<file path="config.mk">
export PLATFORM = ihp-sg13g2
export DESIGN_NAME = scale_zero_cal_ctrl
export DESIGN_NICKNAME = d
export VERILOG_FILES = /design/src/rtl/scale_pkg.sv /design/src/rtl/button_debounce.sv /design/src/rtl/scale_zero_cal_ctrl.sv
export SDC_FILE = /design/constraint.sdc
export NUM_CORES = 1
export LEC_CHECK = 0
export ABC_AREA = 0
export ABC_CLOCK_PERIOD_IN_PS = 2250
export CAP_MARGIN = 20
export CORE_ASPECT_RATIO = 1.2
export CORE_MARGIN = 20
export CORE_UTILIZATION = 60
export DETAILED_ROUTE_END_ITERATION = 10
export DONT_BUFFER_PORTS = 1
export GPL_ROUTABILITY_DRIVEN = 0
export PLACE_DENSITY = 0.78
export SLEW_MARGIN = 25
export SYNTH_ARGS = -nofsm -noshare
export SYNTH_HDL_FRONTEND = slang
export SYNTH_SLANG_ARGS = --single-unit
</file>
<file path="constraint.sdc">
create_clock -name clk_100MHz -period 2.25 [get_ports clk_100MHz]
set_input_delay 0.1125 -clock clk_100MHz [delete_from_list [all_inputs] [get_ports clk_100MHz]]
set_output_delay 0.1125 -clock clk_100MHz [all_outputs]
set_load 0.01 [all_outputs]
</file>
<file path="src/rtl/scale_pkg.sv">
// Shared types and helpers for the scale tare/calibration controller.
//   state_t     : controller FSM states
//   op_t        : which value an averaging run will commit
//   sat_to_width: clamp a signed value into a w-bit signed range
package scale_pkg;

    typedef enum logic [1:0] {IDLE, ACC_TARE, ACC_CAL, COMMIT} state_t;
    typedef enum logic {TARE_OP, CAL_OP} op_t;

    localparam int CAL_DEFAULT_C = 100000;

    // Works on 64-bit values so it can serve any DATA_W up to 63; callers
    // sign-extend on the way in and truncate on the way out.
    function automatic logic signed [63:0] sat_to_width(input logic signed [63:0] v,
                                                        input int w);
        logic signed [63:0] hi;
        logic signed [63:0] lo;
        hi = (64'sd1 <<< (w - 1)) - 64'sd1;
        lo = -hi - 64'sd1;
        if (v > hi)      return hi;
        else if (v < lo) return lo;
        else             return v;
    endfunction

endpackage

</file>
<file path="src/rtl/button_debounce.sv">
// Debouncer for one raw push button.
//   clk_100MHz  : system clock
//   rst_n       : async active-low reset (level resets to not-pressed)
//   btn_raw     : asynchronous, noisy button input
//   level       : debounced button level
//   press_pulse : one-cycle pulse on a debounced rising edge
module button_debounce #(
    parameter int DEBOUNCE_CYCLES = 1_000_000
) (
    input  logic clk_100MHz,
    input  logic rst_n,
    input  logic btn_raw,
    output logic level,
    output logic press_pulse
);

    localparam int CNT_W = $clog2(DEBOUNCE_CYCLES + 1);

    logic [1:0]       sync_q;
    logic [CNT_W-1:0] cnt_q, cnt_d;
    logic             level_q, level_d;
    logic             pulse_q, pulse_d;

    // Counter only advances while the synchronised input disagrees with the
    // accepted level; one agreeing cycle restarts the qualification window.
    always_comb begin
        cnt_d   = '0;
        level_d = level_q;
        pulse_d = 1'b0;
        if (sync_q[1] != level_q) begin
            if (cnt_q == CNT_W'(DEBOUNCE_CYCLES - 1)) begin
                level_d = sync_q[1];
                pulse_d = sync_q[1];
            end else begin
                cnt_d = cnt_q + CNT_W'(1);
            end
        end
    end

    always_ff @(posedge clk_100MHz or negedge rst_n) begin
        if (!rst_n) begin
            sync_q  <= '0;
            cnt_q   <= '0;
            level_q <= 1'b0;
            pulse_q <= 1'b0;
        end else begin
            sync_q  <= {sync_q[0], btn_raw};
            cnt_q   <= cnt_d;
            level_q <= level_d;
            pulse_q <= pulse_d;
        end
    end

    assign level       = level_q;
    assign press_pulse = pulse_q;

endmodule

</file>
<file path="src/rtl/scale_zero_cal_ctrl.sv">
// Tare / calibration capture for the HX711 scale front end.
// Debounced button presses start an averaging run over 2^AVG_LOG2 samples;
// the mean becomes TARE, or (mean - TARE) becomes CALIBRATE_VAL.
//   clk_100MHz, rst_n          : clock, async active-low reset
//   tare_button, calib_button  : raw buttons
//   DATA_VALID, RAW_VAL        : HX711 conversion strobe and reading
//   TARE, CALIBRATE_VAL        : committed zero offset and span
//   busy, done                 : run in progress, one-cycle success pulse
//   cal_err, timeout_err       : sticky status of the last run
module scale_zero_cal_ctrl
    import scale_pkg::*;
#(
    parameter int DATA_W          = 24,
    parameter int DEBOUNCE_CYCLES = 1_000_000,
    parameter int AVG_LOG2        = 3,
    parameter int TIMEOUT_CYCLES  = 50_000_000,
    parameter int CAL_DEFAULT     = CAL_DEFAULT_C
) (
    input  logic                     clk_100MHz,
    input  logic                     rst_n,
    input  logic                     tare_button,
    input  logic                     calib_button,
    input  logic                     DATA_VALID,
    input  logic signed [DATA_W-1:0] RAW_VAL,
    output logic signed [DATA_W-1:0] TARE,
    output logic signed [DATA_W-1:0] CALIBRATE_VAL,
    output logic                     busy,
    output logic                     done,
    output logic                     cal_err,
    output logic                     timeout_err
);

    localparam int ACC_W = DATA_W + AVG_LOG2;
    localparam int NSAMP = 1 << AVG_LOG2;
    localparam int CNT_W = AVG_LOG2 + 1;
    localparam int TO_W  = $clog2(TIMEOUT_CYCLES + 1);

    logic tare_press, calib_press;
    logic tare_lvl_unused, calib_lvl_unused;  // levels not needed by this block

    button_debounce #(.DEBOUNCE_CYCLES(DEBOUNCE_CYCLES)) u_tare_db (
        .clk_100MHz (clk_100MHz),
        .rst_n      (rst_n),
        .btn_raw    (tare_button),
        .level      (tare_lvl_unused),
        .press_pulse(tare_press)
    );

    button_debounce #(.DEBOUNCE_CYCLES(DEBOUNCE_CYCLES)) u_calib_db (
        .clk_100MHz (clk_100MHz),
        .rst_n      (rst_n),
        .btn_raw    (calib_button),
        .level      (calib_lvl_unused),
        .press_pulse(calib_press)
    );

    state_t                    state_q, state_d;
    op_t                       op_q, op_d;
    logic signed [ACC_W-1:0]   acc_q, acc_d;
    logic [CNT_W-1:0]          cnt_q, cnt_d;
    logic [TO_W-1:0]           to_q, to_d;
    logic signed [DATA_W-1:0]  tare_q, tare_d;
    logic signed [DATA_W-1:0]  cal_q, cal_d;
    logic                      done_q, done_d;
    logic                      cal_err_q, cal_err_d;
    logic                      to_err_q, to_err_d;

    logic signed [DATA_W-1:0]  mean;
    logic signed [DATA_W:0]    span;
    logic signed [DATA_W-1:0]  span_sat;

    // Arithmetic shift floors toward -inf; the mean of DATA_W-bit samples
    // always fits back into DATA_W bits, so the truncation is lossless.
    assign mean     = DATA_W'(acc_q >>> AVG_LOG2);
    assign span     = (DATA_W+1)'(mean) - (DATA_W+1)'(tare_q);
    assign span_sat = DATA_W'(sat_to_width(64'(span), DATA_W));

    always_comb begin
        state_d   = state_q;
        op_d      = op_q;
        acc_d     = acc_q;
        cnt_d     = cnt_q;
        to_d      = to_q;
        tare_d    = tare_q;
        cal_d     = cal_q;
        done_d    = 1'b0;
        cal_err_d = cal_err_q;
        to_err_d  = to_err_q;
        case (state_q)
            IDLE: begin
                // Tare has priority when both presses land together.
                if (tare_press || calib_press) begin
                    state_d   = tare_press ? ACC_TARE : ACC_CAL;
                    op_d      = tare_press ? TARE_OP : CAL_OP;
                    acc_d     = '0;
                    cnt_d     = '0;
                    to_d      = '0;
                    cal_err_d = 1'b0;
                    to_err_d  = 1'b0;
                end
            end
            ACC_TARE, ACC_CAL: begin
                if (DATA_VALID) begin
                    acc_d = acc_q + ACC_W'(RAW_VAL);
                    cnt_d = cnt_q + CNT_W'(1);
                    to_d  = '0;
                    if (cnt_q == CNT_W'(NSAMP - 1)) state_d = COMMIT;
                end else if (to_q == TO_W'(TIMEOUT_CYCLES - 1)) begin
                    state_d  = IDLE;
                    to_err_d = 1'b1;
                end else begin
                    to_d = to_q + TO_W'(1);
                end
            end
            COMMIT: begin
                state_d = IDLE;
                if (op_q == TARE_OP) begin
                    tare_d = mean;
                    done_d = 1'b1;
                end else if (span_sat == '0) begin
                    cal_err_d = 1'b1;
                end else begin
                    cal_d  = span_sat;
                    done_d = 1'b1;
                end
            end
            default: state_d = IDLE;
        endcase
    end

    always_ff @(posedge clk_100MHz or negedge rst_n) begin
        if (!rst_n) begin
            state_q   <= IDLE;
            op_q      <= TARE_OP;
            acc_q     <= '0;
            cnt_q     <= '0;
            to_q      <= '0;
            tare_q    <= '0;
            cal_q     <= DATA_W'(CAL_DEFAULT);
            done_q    <= 1'b0;
            cal_err_q <= 1'b0;
            to_err_q  <= 1'b0;
        end else begin
            state_q   <= state_d;
            op_q      <= op_d;
            acc_q     <= acc_d;
            cnt_q     <= cnt_d;
            to_q      <= to_d;
            tare_q    <= tare_d;
            cal_q     <= cal_d;
            done_q    <= done_d;
            cal_err_q <= cal_err_d;
            to_err_q  <= to_err_d;
        end
    end

    assign TARE          = tare_q;
    assign CALIBRATE_VAL = cal_q;
    assign busy          = (state_q != IDLE);
    assign done          = done_q;
    assign cal_err       = cal_err_q;
    assign timeout_err   = to_err_q;

endmodule

</file>
; Word level (Yosys, flattened, before mapping)
; Cells that the tools add are included.
[classes]
n_bitwise = 2
muxes = 37
n_eq_ne = 18
n_reduce_logical = 17
n_lt_le_gt_ge = 2
addsub = 6
[op_table]
columns = op, count
row1 = $mux W20, 4
row2 = $mux W26, 3
row3 = $mux W27, 2
row4 = $pmux W27 S2, 1
row5 = $pmux W26 S2, 1
row6 = $mux W24, 2
row7 = $add A20 B1 Y20 const B, 2
row8 = $eq A20 B20 Y1 const B, 2
row9 = $add A27 B24 Y27, 1
row10 = $add A26 B1 Y26 const B, 1
row11 = $eq A26 B26 Y1 const B, 1
row12 = $gt A25 B24 Y1 const B, 1
row13 = $lt A25 B24 Y1 const B, 1
row14 = $sub A24 B24 Y25, 1
row15 = $logic_not A24 Y1, 1
row16 = $mux W1, 13
row17 = $ne A2 B2 Y1 const B, 6
row18 = $reduce_and A3 Y1, 4
row19 = $mux W2, 5
row20 = $ne A3 B3 Y1 const B, 3
row21 = $mux W4, 2
row22 = $pmux W4 S2, 1
row23 = $reduce_and A2 Y1, 4
row24 = $reduce_and A4 Y1, 2
row25 = other kinds (12), 18
[totals]
register_bits = 159
word_cells = 100
input_bits = 29

; Longest topological paths before layout
; Gate-level depths: netlist (run 1).
[logic_depth]
ltp_word = 8
mapped_depth = 17
ltp_nobuf = 12

; Cells and area by module
; From an unflattened synthesis (run 1), not the netlist that was laid out.
[hier_totals]
hier_cells = 1230
hier_area_um2 = 18597.2
[modules_own_cells]
columns = module, cells_per_inst, seq_area_each_um2, area_each_um2, n_inst
row1 = scale_zero_cal_ctrl, 1002, 5437.8, 14395.0, 1
row2 = button_debounce, 114, 1175.7, 2101.1, 2

; Worst setup path before layout (run 1)
; No wires, ideal clock.
[synth_path]
kind = register to register
from = register acc_q[10]
to = register cal_q[11], in the netlist CALIBRATE_VAL[11]
t_arrival_ns = 1.976
path_stages_with_launch = 16
n_path_buf = 3
setup_ns = 0.118
required_time_ns = 2.132
path_slack_ns = 0.156
cell_sequence = dfrbpq_1 > buf_16 > nor2b_1 > a221oi_1 > or2_2 > and3_1 > a221oi_1 > a221oi_1 > xor2_1 > nand3b_1 > a22oi_1 > and4_1 > a21oi_2 > buf_8 > buf_16 > mux2_1
[synth_via]
elab_chain_len = 7
elab_cells_between_ends = 8
cone_classes = 1 x add/sub / 2 x order compare / 2 x mux / 1 x bitwise / 2 x reduce/logical
[synth_rtl]
columns = element, line
row1 = from (decl), scale_zero_cal_ctrl.sv:59  ; logic signed [ACC_W-1:0] acc_q, acc_d;
row2 = from (signal assigned), scale_zero_cal_ctrl.sv:135  ; acc_q <= '0;
row3 = from (signal assigned), scale_zero_cal_ctrl.sv:146  ; acc_q <= acc_d;
row4 = $sub A24 B24 Y25 *, scale_zero_cal_ctrl.sv:75  ; assign span = (DATA_W+1)'(mean) - (DATA_W+1)'(tare_q);
row5 = $lt A25 B24 Y1, scale_pkg.sv:21  ; else if (v < lo) return lo;
row6 = $mux W24, scale_pkg.sv:21
row7 = $mux W24 *, scale_pkg.sv:20  ; if (v > hi) return hi;
row8 = $logic_not A24 Y1, scale_zero_cal_ctrl.sv:120  ; end else if (span_sat == '0) begin
row9 = $not A1 Y1 (no line), -
row10 = $reduce_and A3 Y1 (no line), -
row11 = to (signal assigned), scale_zero_cal_ctrl.sv:139  ; cal_q <= DATA_W'(CAL_DEFAULT);
row12 = to (signal assigned), scale_zero_cal_ctrl.sv:150  ; cal_q <= cal_d;
row13 = to (decl), scale_zero_cal_ctrl.sv:63  ; logic signed [DATA_W-1:0] cal_q, cal_d;
; Mark *: on every way between the ends. The rest lies on a longest branch, timed or not.
; A chain may end at the register's enable or synchronous reset.

; Final worst setup path (run 1)
[layout_path]
from = register acc_q[11]
to = register cal_q[20], in the netlist CALIBRATE_VAL[20]
; Same word-level chain as after synthesis.

==> impl_results.md, run 1 <==
* Largest net degree at the start of global routing at 158
* Setup TNS at -0.432 ns
* Max_cap viols at 0
* Vias per cell at 6.47
* Most frequent cells in the layout: dfrbpq_1 (156), buf_1 (123), nor2_1 (120), nand2_1 (104), o21ai_1 (101)
* Fmax at around 440 MHz
* IO Pins at 81
* HP Class: in2async
* H-tree depth reported by CTS at 5
* HPWL Detailed at around 25 mm
* Syn nets at around 1,200
* GRT Overall Usage at 9.59%
* Minimum clock period after layout at 2.29 ns
* Final WL at ~34 mm
* Tap Cells at 0
* RSZ-0062 raised after global routing: yes
* Data arrival, critical path at 2.54 ns
* Synth-to-layout area growth at 11.9%
* CTS tree: built
* Final core occ at between 60% and 70%
* Path depth of the worst reg2reg path at 15
* Post-synth top area share at a little over two fifths
* Die ar. at ~0.046 mm^2
* Layout Skew at 0.0124 ns
* Wire per inst at 25.6 um
* Global-route wire length before repair at about 52 mm
* Initial antenna violation count at 0
* Sw Ratio at 32.5%
* Power per Cell Area at between 600 and 700 mW/mm^2
* Internal at 8.70 mW
* Post-synthesis register bit count at 159
* Top post-synthesis cells by area: dfrbpq_1 (42%), xnor2_1 (6.1%), o21ai_1 (5.0%)
* RR Startpoint: acc_q[11]
* Synth area leader: dfrbpq_1
* Clock network power share at 23.8%
* Reg power frac at 37.0%
* Mapped Cells at 1,198
* Setup ws final at -0.0395 ns
* Total power at 12.9 mW
* Proportion of layout cells with a drive suffix above 1 at 7.49%
* Pre-CTS setup slack at -0.0308 ns
* Max-slew violation count at 0
* Max-fanout violation count at 1
* Grt ovf at 0
* Commonest non-fill, non-tap cell in the layout: dfrbpq_1
* Die Y at 232 um
* Setup violations, final at 22
* Crit end category: register
* Die X at 200 um
* Initial Util at 61.2%
* Port Buffers at 0
* Outcome: finished with violations
* Vias in the first global route at 8,231
* Cell variety after synth at 40
* Sequential share of the synthesized area at roughly 42%
* Row Count at 50
* Reg2reg end: CALIBRATE_VAL[20]
* Main flop type after synthesis: dfrbpq_1
* CTS Buffer Depth at 3
* Diode count at 0
* Core ar. at 0.0301 mm^2
* Pleak at approximately 730 nW
* Num CTS Buffers at 49
* Reg clk slew, reported paths at roughly 0.03 ns
* Ys Warns at 1
* Residual DRC at 0
* Failing checks: hold timing, fanout limit, setup timing
* Routed Antenna Nets at 0
* Worst-case vdd ir drop at ~13,000 uV
* Max FO, Critical Path at 8
* Synthesized area at 0.0184 mm^2
* Tcrit/Tclk final at 102%
* DRT Pass-1 Iters at 5
* Vias at 8,649
* Fin Hold WS at -0.118 ns
* Crit path kind: reg2reg
* Filler Cell Count at roughly 1,400
* DR iter-0 viols at 582
* Worst slew margin at about 87%
* Root buf cell: buf_8
* Latest clock arrival within the worst-skew pair at ~0.37 ns
* Crit start category: register
* Critical Path RT at 2.51 ns
* Worst slew pin tran at 0.338 ns
* Logic pwr share at between 30% and 40%
* CTS sink count at 159
* Nets at 1,366
* Syn_area_per_cell at 15.4 um^2
* Hold Vio Cnt, Final at 55
* Switching power at 4.19 mW
* Worst R2R Setup Slack at -0.04 ns
## power by group through the flow
stage	registers [mW]	logic [mW]	clock network, mW
2_1_floorplan	4.69	3.80	0
3_3_place_gp	4.78	4.63	0
3_5_place_dp	4.80	4.71	0
4_1_cts	4.77	4.81	3.10
5_1_grt	4.82	5.54	3.23
6_report	4.77	5.05	3.07
## synth_stat cells, types with 14 or more instances
cell type	count
inv_1	67
nor2_1	125
o21ai_1	101
xor2_1	49
buf_2	15
nor3_1	22
nand3_1	47
nand4_1	18
nor4_1	16
a21o_1	25
nor2b_1	30
dfrbpq_1	159
nand2_1	104
mux2_1	47
xnor2_1	77
nand2b_1	34
a21oi_1	75
buf_1	44
or2_1	17
and2_1	21
a221oi_1	14
## registers in the layout, summed over array words and instances (netlist names)
register and cells:
u_calib_db.sync_q 2, u_calib_db.press_pulse 1, u_calib_db.cnt_q 20, cal_err 1, TARE 24, u_tare_db.cnt_q 20, done 1, u_tare_db.level 1
u_tare_db.press_pulse 1, u_tare_db.sync_q 2, state_q 2, acc_q 27, op_q 1, u_calib_db.level 1, cnt_q 4, timeout_err 1
CALIBRATE_VAL 24, to_q 26
## metal layers
metal | track usage (%) | share of wire, % | wire length [um] | vias up
Metal3 | 14.7 | 42 | 14400 | 275
Metal5 | 0 | 0.14 | 48 | -
Metal2 | 24.2 | 52 | 17800 | 3936
Metal1 | - | - | - | 4434
Metal4 | 0.377 | 5.6 | 1930 | 4
## critical path, cell delays in order, from the launching register on
cell,delay [ns]
dfrbpq_2,0.20
nand2b_2,0.11
a221oi_1,0.21
or2_2,0.16
and3_1,0.12
a221oi_1,0.07
a221oi_1,0.22
buf_2,0.14
o21ai_1,0.07
or2_1,0.13
a22oi_1,0.11
and4_1,0.18
a21oi_2,0.10
buf_1,0.12
buf_8,0.10
mux2_1,0.14
## worst max-delay path by stage
stage                          from                 to  depth (start not counted)
final                     acc_q[11]  CALIBRATE_VAL[20]                         15
after global routing      acc_q[11]  CALIBRATE_VAL[21]                         15
after CTS                 acc_q[11]  CALIBRATE_VAL[11]                         15
after detailed placement  acc_q[11]            cal_err                         15
after global placement    acc_q[11]               done                         15
after floorplan           acc_q[10]  CALIBRATE_VAL[11]                         15
## through the flow
step / cells / cell area (um^2)
finish: 1336 / 20600
floorplan: 1198 / 18400
detailed placement: 1237 / 18300
global placement: 1237 / 18300
global route: 1336 / 20600
CTS: 1315 / 20300
## kinds of logic after synthesis
kind of cell           count (synthesis)  synth area share, %
XOR/XNOR                             126                 9.93
multiplexers                          47                 4.63
AND/OR/NAND/NOR                      487                 23.4
flip-flops                           159                 42.3
AO/OA/AOI/OAI                        230                 12.4
buffers and inverters                149                 7.40
## cell type report
class | instances | area (um^2) | area share [%]
Clock buffer | 49 | 1500 | 7.30
Inverter | 68 | 383 | 1.86
Multi-Input combinational cell | 890 | 9360 | 45.4
Sequential cell | 159 | 7790 | 37.8
Clock inverter | 1 | 5.44 | 0.0264
Timing Repair Buffer | 169 | 1570 | 7.62
## what timing repair did
| action | 4_1_cts | 5_1_grt |
|---|---|---|
| setup buffers | 0 | 21 |
| endpoints found under the setup margin | 2 | 35 |
| hold buffers | 28 | 0 |
| endpoints found under the hold margin | 33 | 0 |
| gates resized for setup | 1 | 29 |
| pin swaps | 1 | 40 |
Power figures use the tool's default switching activity.
==> run 2: changes to the inputs <==
PLACE_DENSITY = 0.88   (was 0.78)
==> run 2 against run 1 <==
The run still ends with hold timing, fanout limit, setup timing unresolved. Setup slack improved by 0.0067 ns. Clock power barely moved. Sequential power barely moved. Core utilization fell by 0.054 points. Combinational power rose by 2%. First-iteration DRC count rose by 7.6%.
==> impl_results.md, run 2 (same netlist as run 1, synthesis figures left out) <==
* Outcome: finished with violations
* Failing checks: hold timing, fanout limit, setup timing
* Metal4 GRT Util at less than 1%
* H-tree depth reported by CTS at 5
* Largest regs: acc_q (27), to_q (26)
* Power per Cell Area at around 630 mW/mm^2
* Busiest grt layer: Metal2
* CP max-delay cell: nor4_1
* Wire per inst at roughly 27 um
* Die Y at 232 um
* Buf+Inv Stages, Crit Path at 5
* Die ar. at 0.0464 mm^2
* CTS Buffer Depth at 3
* Data arrival, critical path at 2.53 ns
* Row Count at 50
* HP Class: in2async
* Largest Register: acc_q
* Max FO, Critical Path at 5
* Max-fanout violation count at 1
* IO Pins at 81
* Most frequent cells in the layout: dfrbpq_1 (153), nor2_1 (118), buf_1 (113), nand2_1 (103), o21ai_1 (101)
* Setup violations, final at 3
* Largest net degree at the start of global routing at 160
* Residual DRC at 0
* Port Buffers at 0
* Grt ovf at 0
* Worst slew margin at 81.3%
* CTS tree: built
* Inst Count DP at 1,228
* Diode count at 0
* Vias per cell at 6.64
* Minimum clock period after layout at 2.28 ns
* Reg clk slew, reported paths at 0.03 ns
* Setup ws final at -0.0328 ns
* Hold Vio Cnt, Final at 98
* Pleak at between 700 and 800 nW
* Die X at 200 um
* Worst-case vdd ir drop at 22,300 uV
* Nets at 1,358
* Fin Hold WS at -0.118 ns
* Vias at about 8,800
* Vias in the first global route at 8,390
* Proportion of layout cells with a drive suffix above 1 at 8.58%
* Flip-flop count of the largest register after layout at 27
* Routing usage on Metal3 at between 10 and 15%
* Tap Cells at 0
* Crit path cell chain: buf_8 -> a21o_1 -> a221oi_1 -> buf_1 -> buf_1 -> nor4_1 -> o21ai_1 -> buf_2 -> a22oi_1 -> nor2_2 -> a221oi_1 -> nand4_1 -> buf_4 -> mux2_1 -> o21ai_1 -> nor2b_2
* CTS sink count at 159
* Critical Path Max Stage Delay at around 0.26 ns
* Core ar. at 0.0301 mm^2
* Commonest non-fill, non-tap cell in the layout: dfrbpq_1
* Crit end category: register
* Final WL at 35.4 mm
* Fmax at about 440 MHz
* Critical Path RT at approximately 2.5 ns
* Final Non-Filler Cells at 1,328
* DRT Pass-1 Iters at 7
* Num CTS Buffers at 49
* Pre-CTS setup slack at -0.0784 ns
* Root buf cell: buf_8
* RSZ-0062 raised after global routing: yes
* Filler Cell Count at 1,343
* Crit path kind: reg2reg
* Max_cap viols at 0
* Initial Util at 61.2%
* HPWL Detailed at approximately 25 mm
* Max-slew violation count at 0
* Latest clock arrival within the worst-skew pair at 0.37 ns
* Routed Antenna Nets at 0
* Layout Skew at between 0.007 and 0.008 ns
* Initial antenna violation count at 0
* Global-route wire length before repair at 54.5 mm
* Synth-to-layout area growth at 11.8%
* Tcrit/Tclk final at 101%
* Crit path max-delay family: compound AO/OA/AOI/OAI gates
* GRT Overall Usage at around 10%
* Crit start category: register
* GR Layer Usage Metal2 at 26.6%
* Worst slew pin tran at 0.468 ns
* DR iter-0 viols at ~630
run 2: cell types whose count changed in the layout (fill, tap and decap cells not counted), sizes merged:
cell | before | now
buf | 190 | 185
dlygate4sd3 | 28 | 25
run 2: final timing paths:
check / start / end / slack (ns) / depth (start not counted)
worst max-delay path: acc_q[10] / acc_q[25] / -0.03 / 16
worst max register to register: acc_q[10] / acc_q[25] / -0.03 / 16
min in group clk_100MHz: RAW_VAL[22] / acc_q[22] / 0.01 / 3
worst min register to register: u_tare_db.sync_q[0] / u_tare_db.sync_q[1] / 0.19 / 0
worst min-delay path: rst_n / u_calib_db.cnt_q[10] / -0.12 / 0
max in group asynchronous: rst_n / TARE[22] / 2.21 / 0
run 2: worst reg2reg max path, stage by stage (launching register included):
cell and delay, ns:
dfrbpq_2 0.22, buf_8 0.09, a21o_1 0.11, a221oi_1 0.10, buf_1 0.10, buf_1 0.07
nor4_1 0.26, o21ai_1 0.14, buf_2 0.13, a22oi_1 0.12, nor2_2 0.08, a221oi_1 0.15
nand4_1 0.12, buf_4 0.12, mux2_1 0.14, o21ai_1 0.09, nor2b_2 0.12
run 2: power breakdown:
group	switching, mW	internal (mW)
clock network	0.944	2.11
registers	0.335	4.46
logic	2.95	2.21
run 2: repair_timing:
action / CTS / global route
resized for setup: 0 / 40
setup buffers: 5 / 21
pin swaps: 7 / 42
hold endpoints to repair: 30 / 0
hold buffers: 25 / 0
setup endpoints to repair: 11 / 45
run 2: routing by layer:
metal | wire, um | vias to the layer above
Metal1 | - | 4431
Metal2 | 19500 | 4101
Metal3 | 14100 | 291
Metal4 | 1750 | 0
Metal5 | 0 | -
run 2: final cells by class:
cell class,count,area [um^2],share of cell area (%)
Timing Repair Buffer,161,1530,7.43
Sequential cell,159,7800,37.9
Inverter,68,385,1.87
Clock buffer,49,1500,7.30
Multi-Input combinational cell,890,9370,45.5
Clock inverter,1,5.44,0.0264
run 2: stage by stage:
stage          power (mW)  TNS (ns)  instance area, um^2  utilization [%]
5_1_grt              13.7     -3.26                20600             68.4
4_1_cts              12.6  -0.00120                20200             67.2
3_5_place_dp         9.49    -0.224                18300             60.7
2_1_floorplan        8.50         0                18400                -
3_3_place_gp         9.35         0                18300             60.7
6_report             13.0   -0.0507                20600             68.4
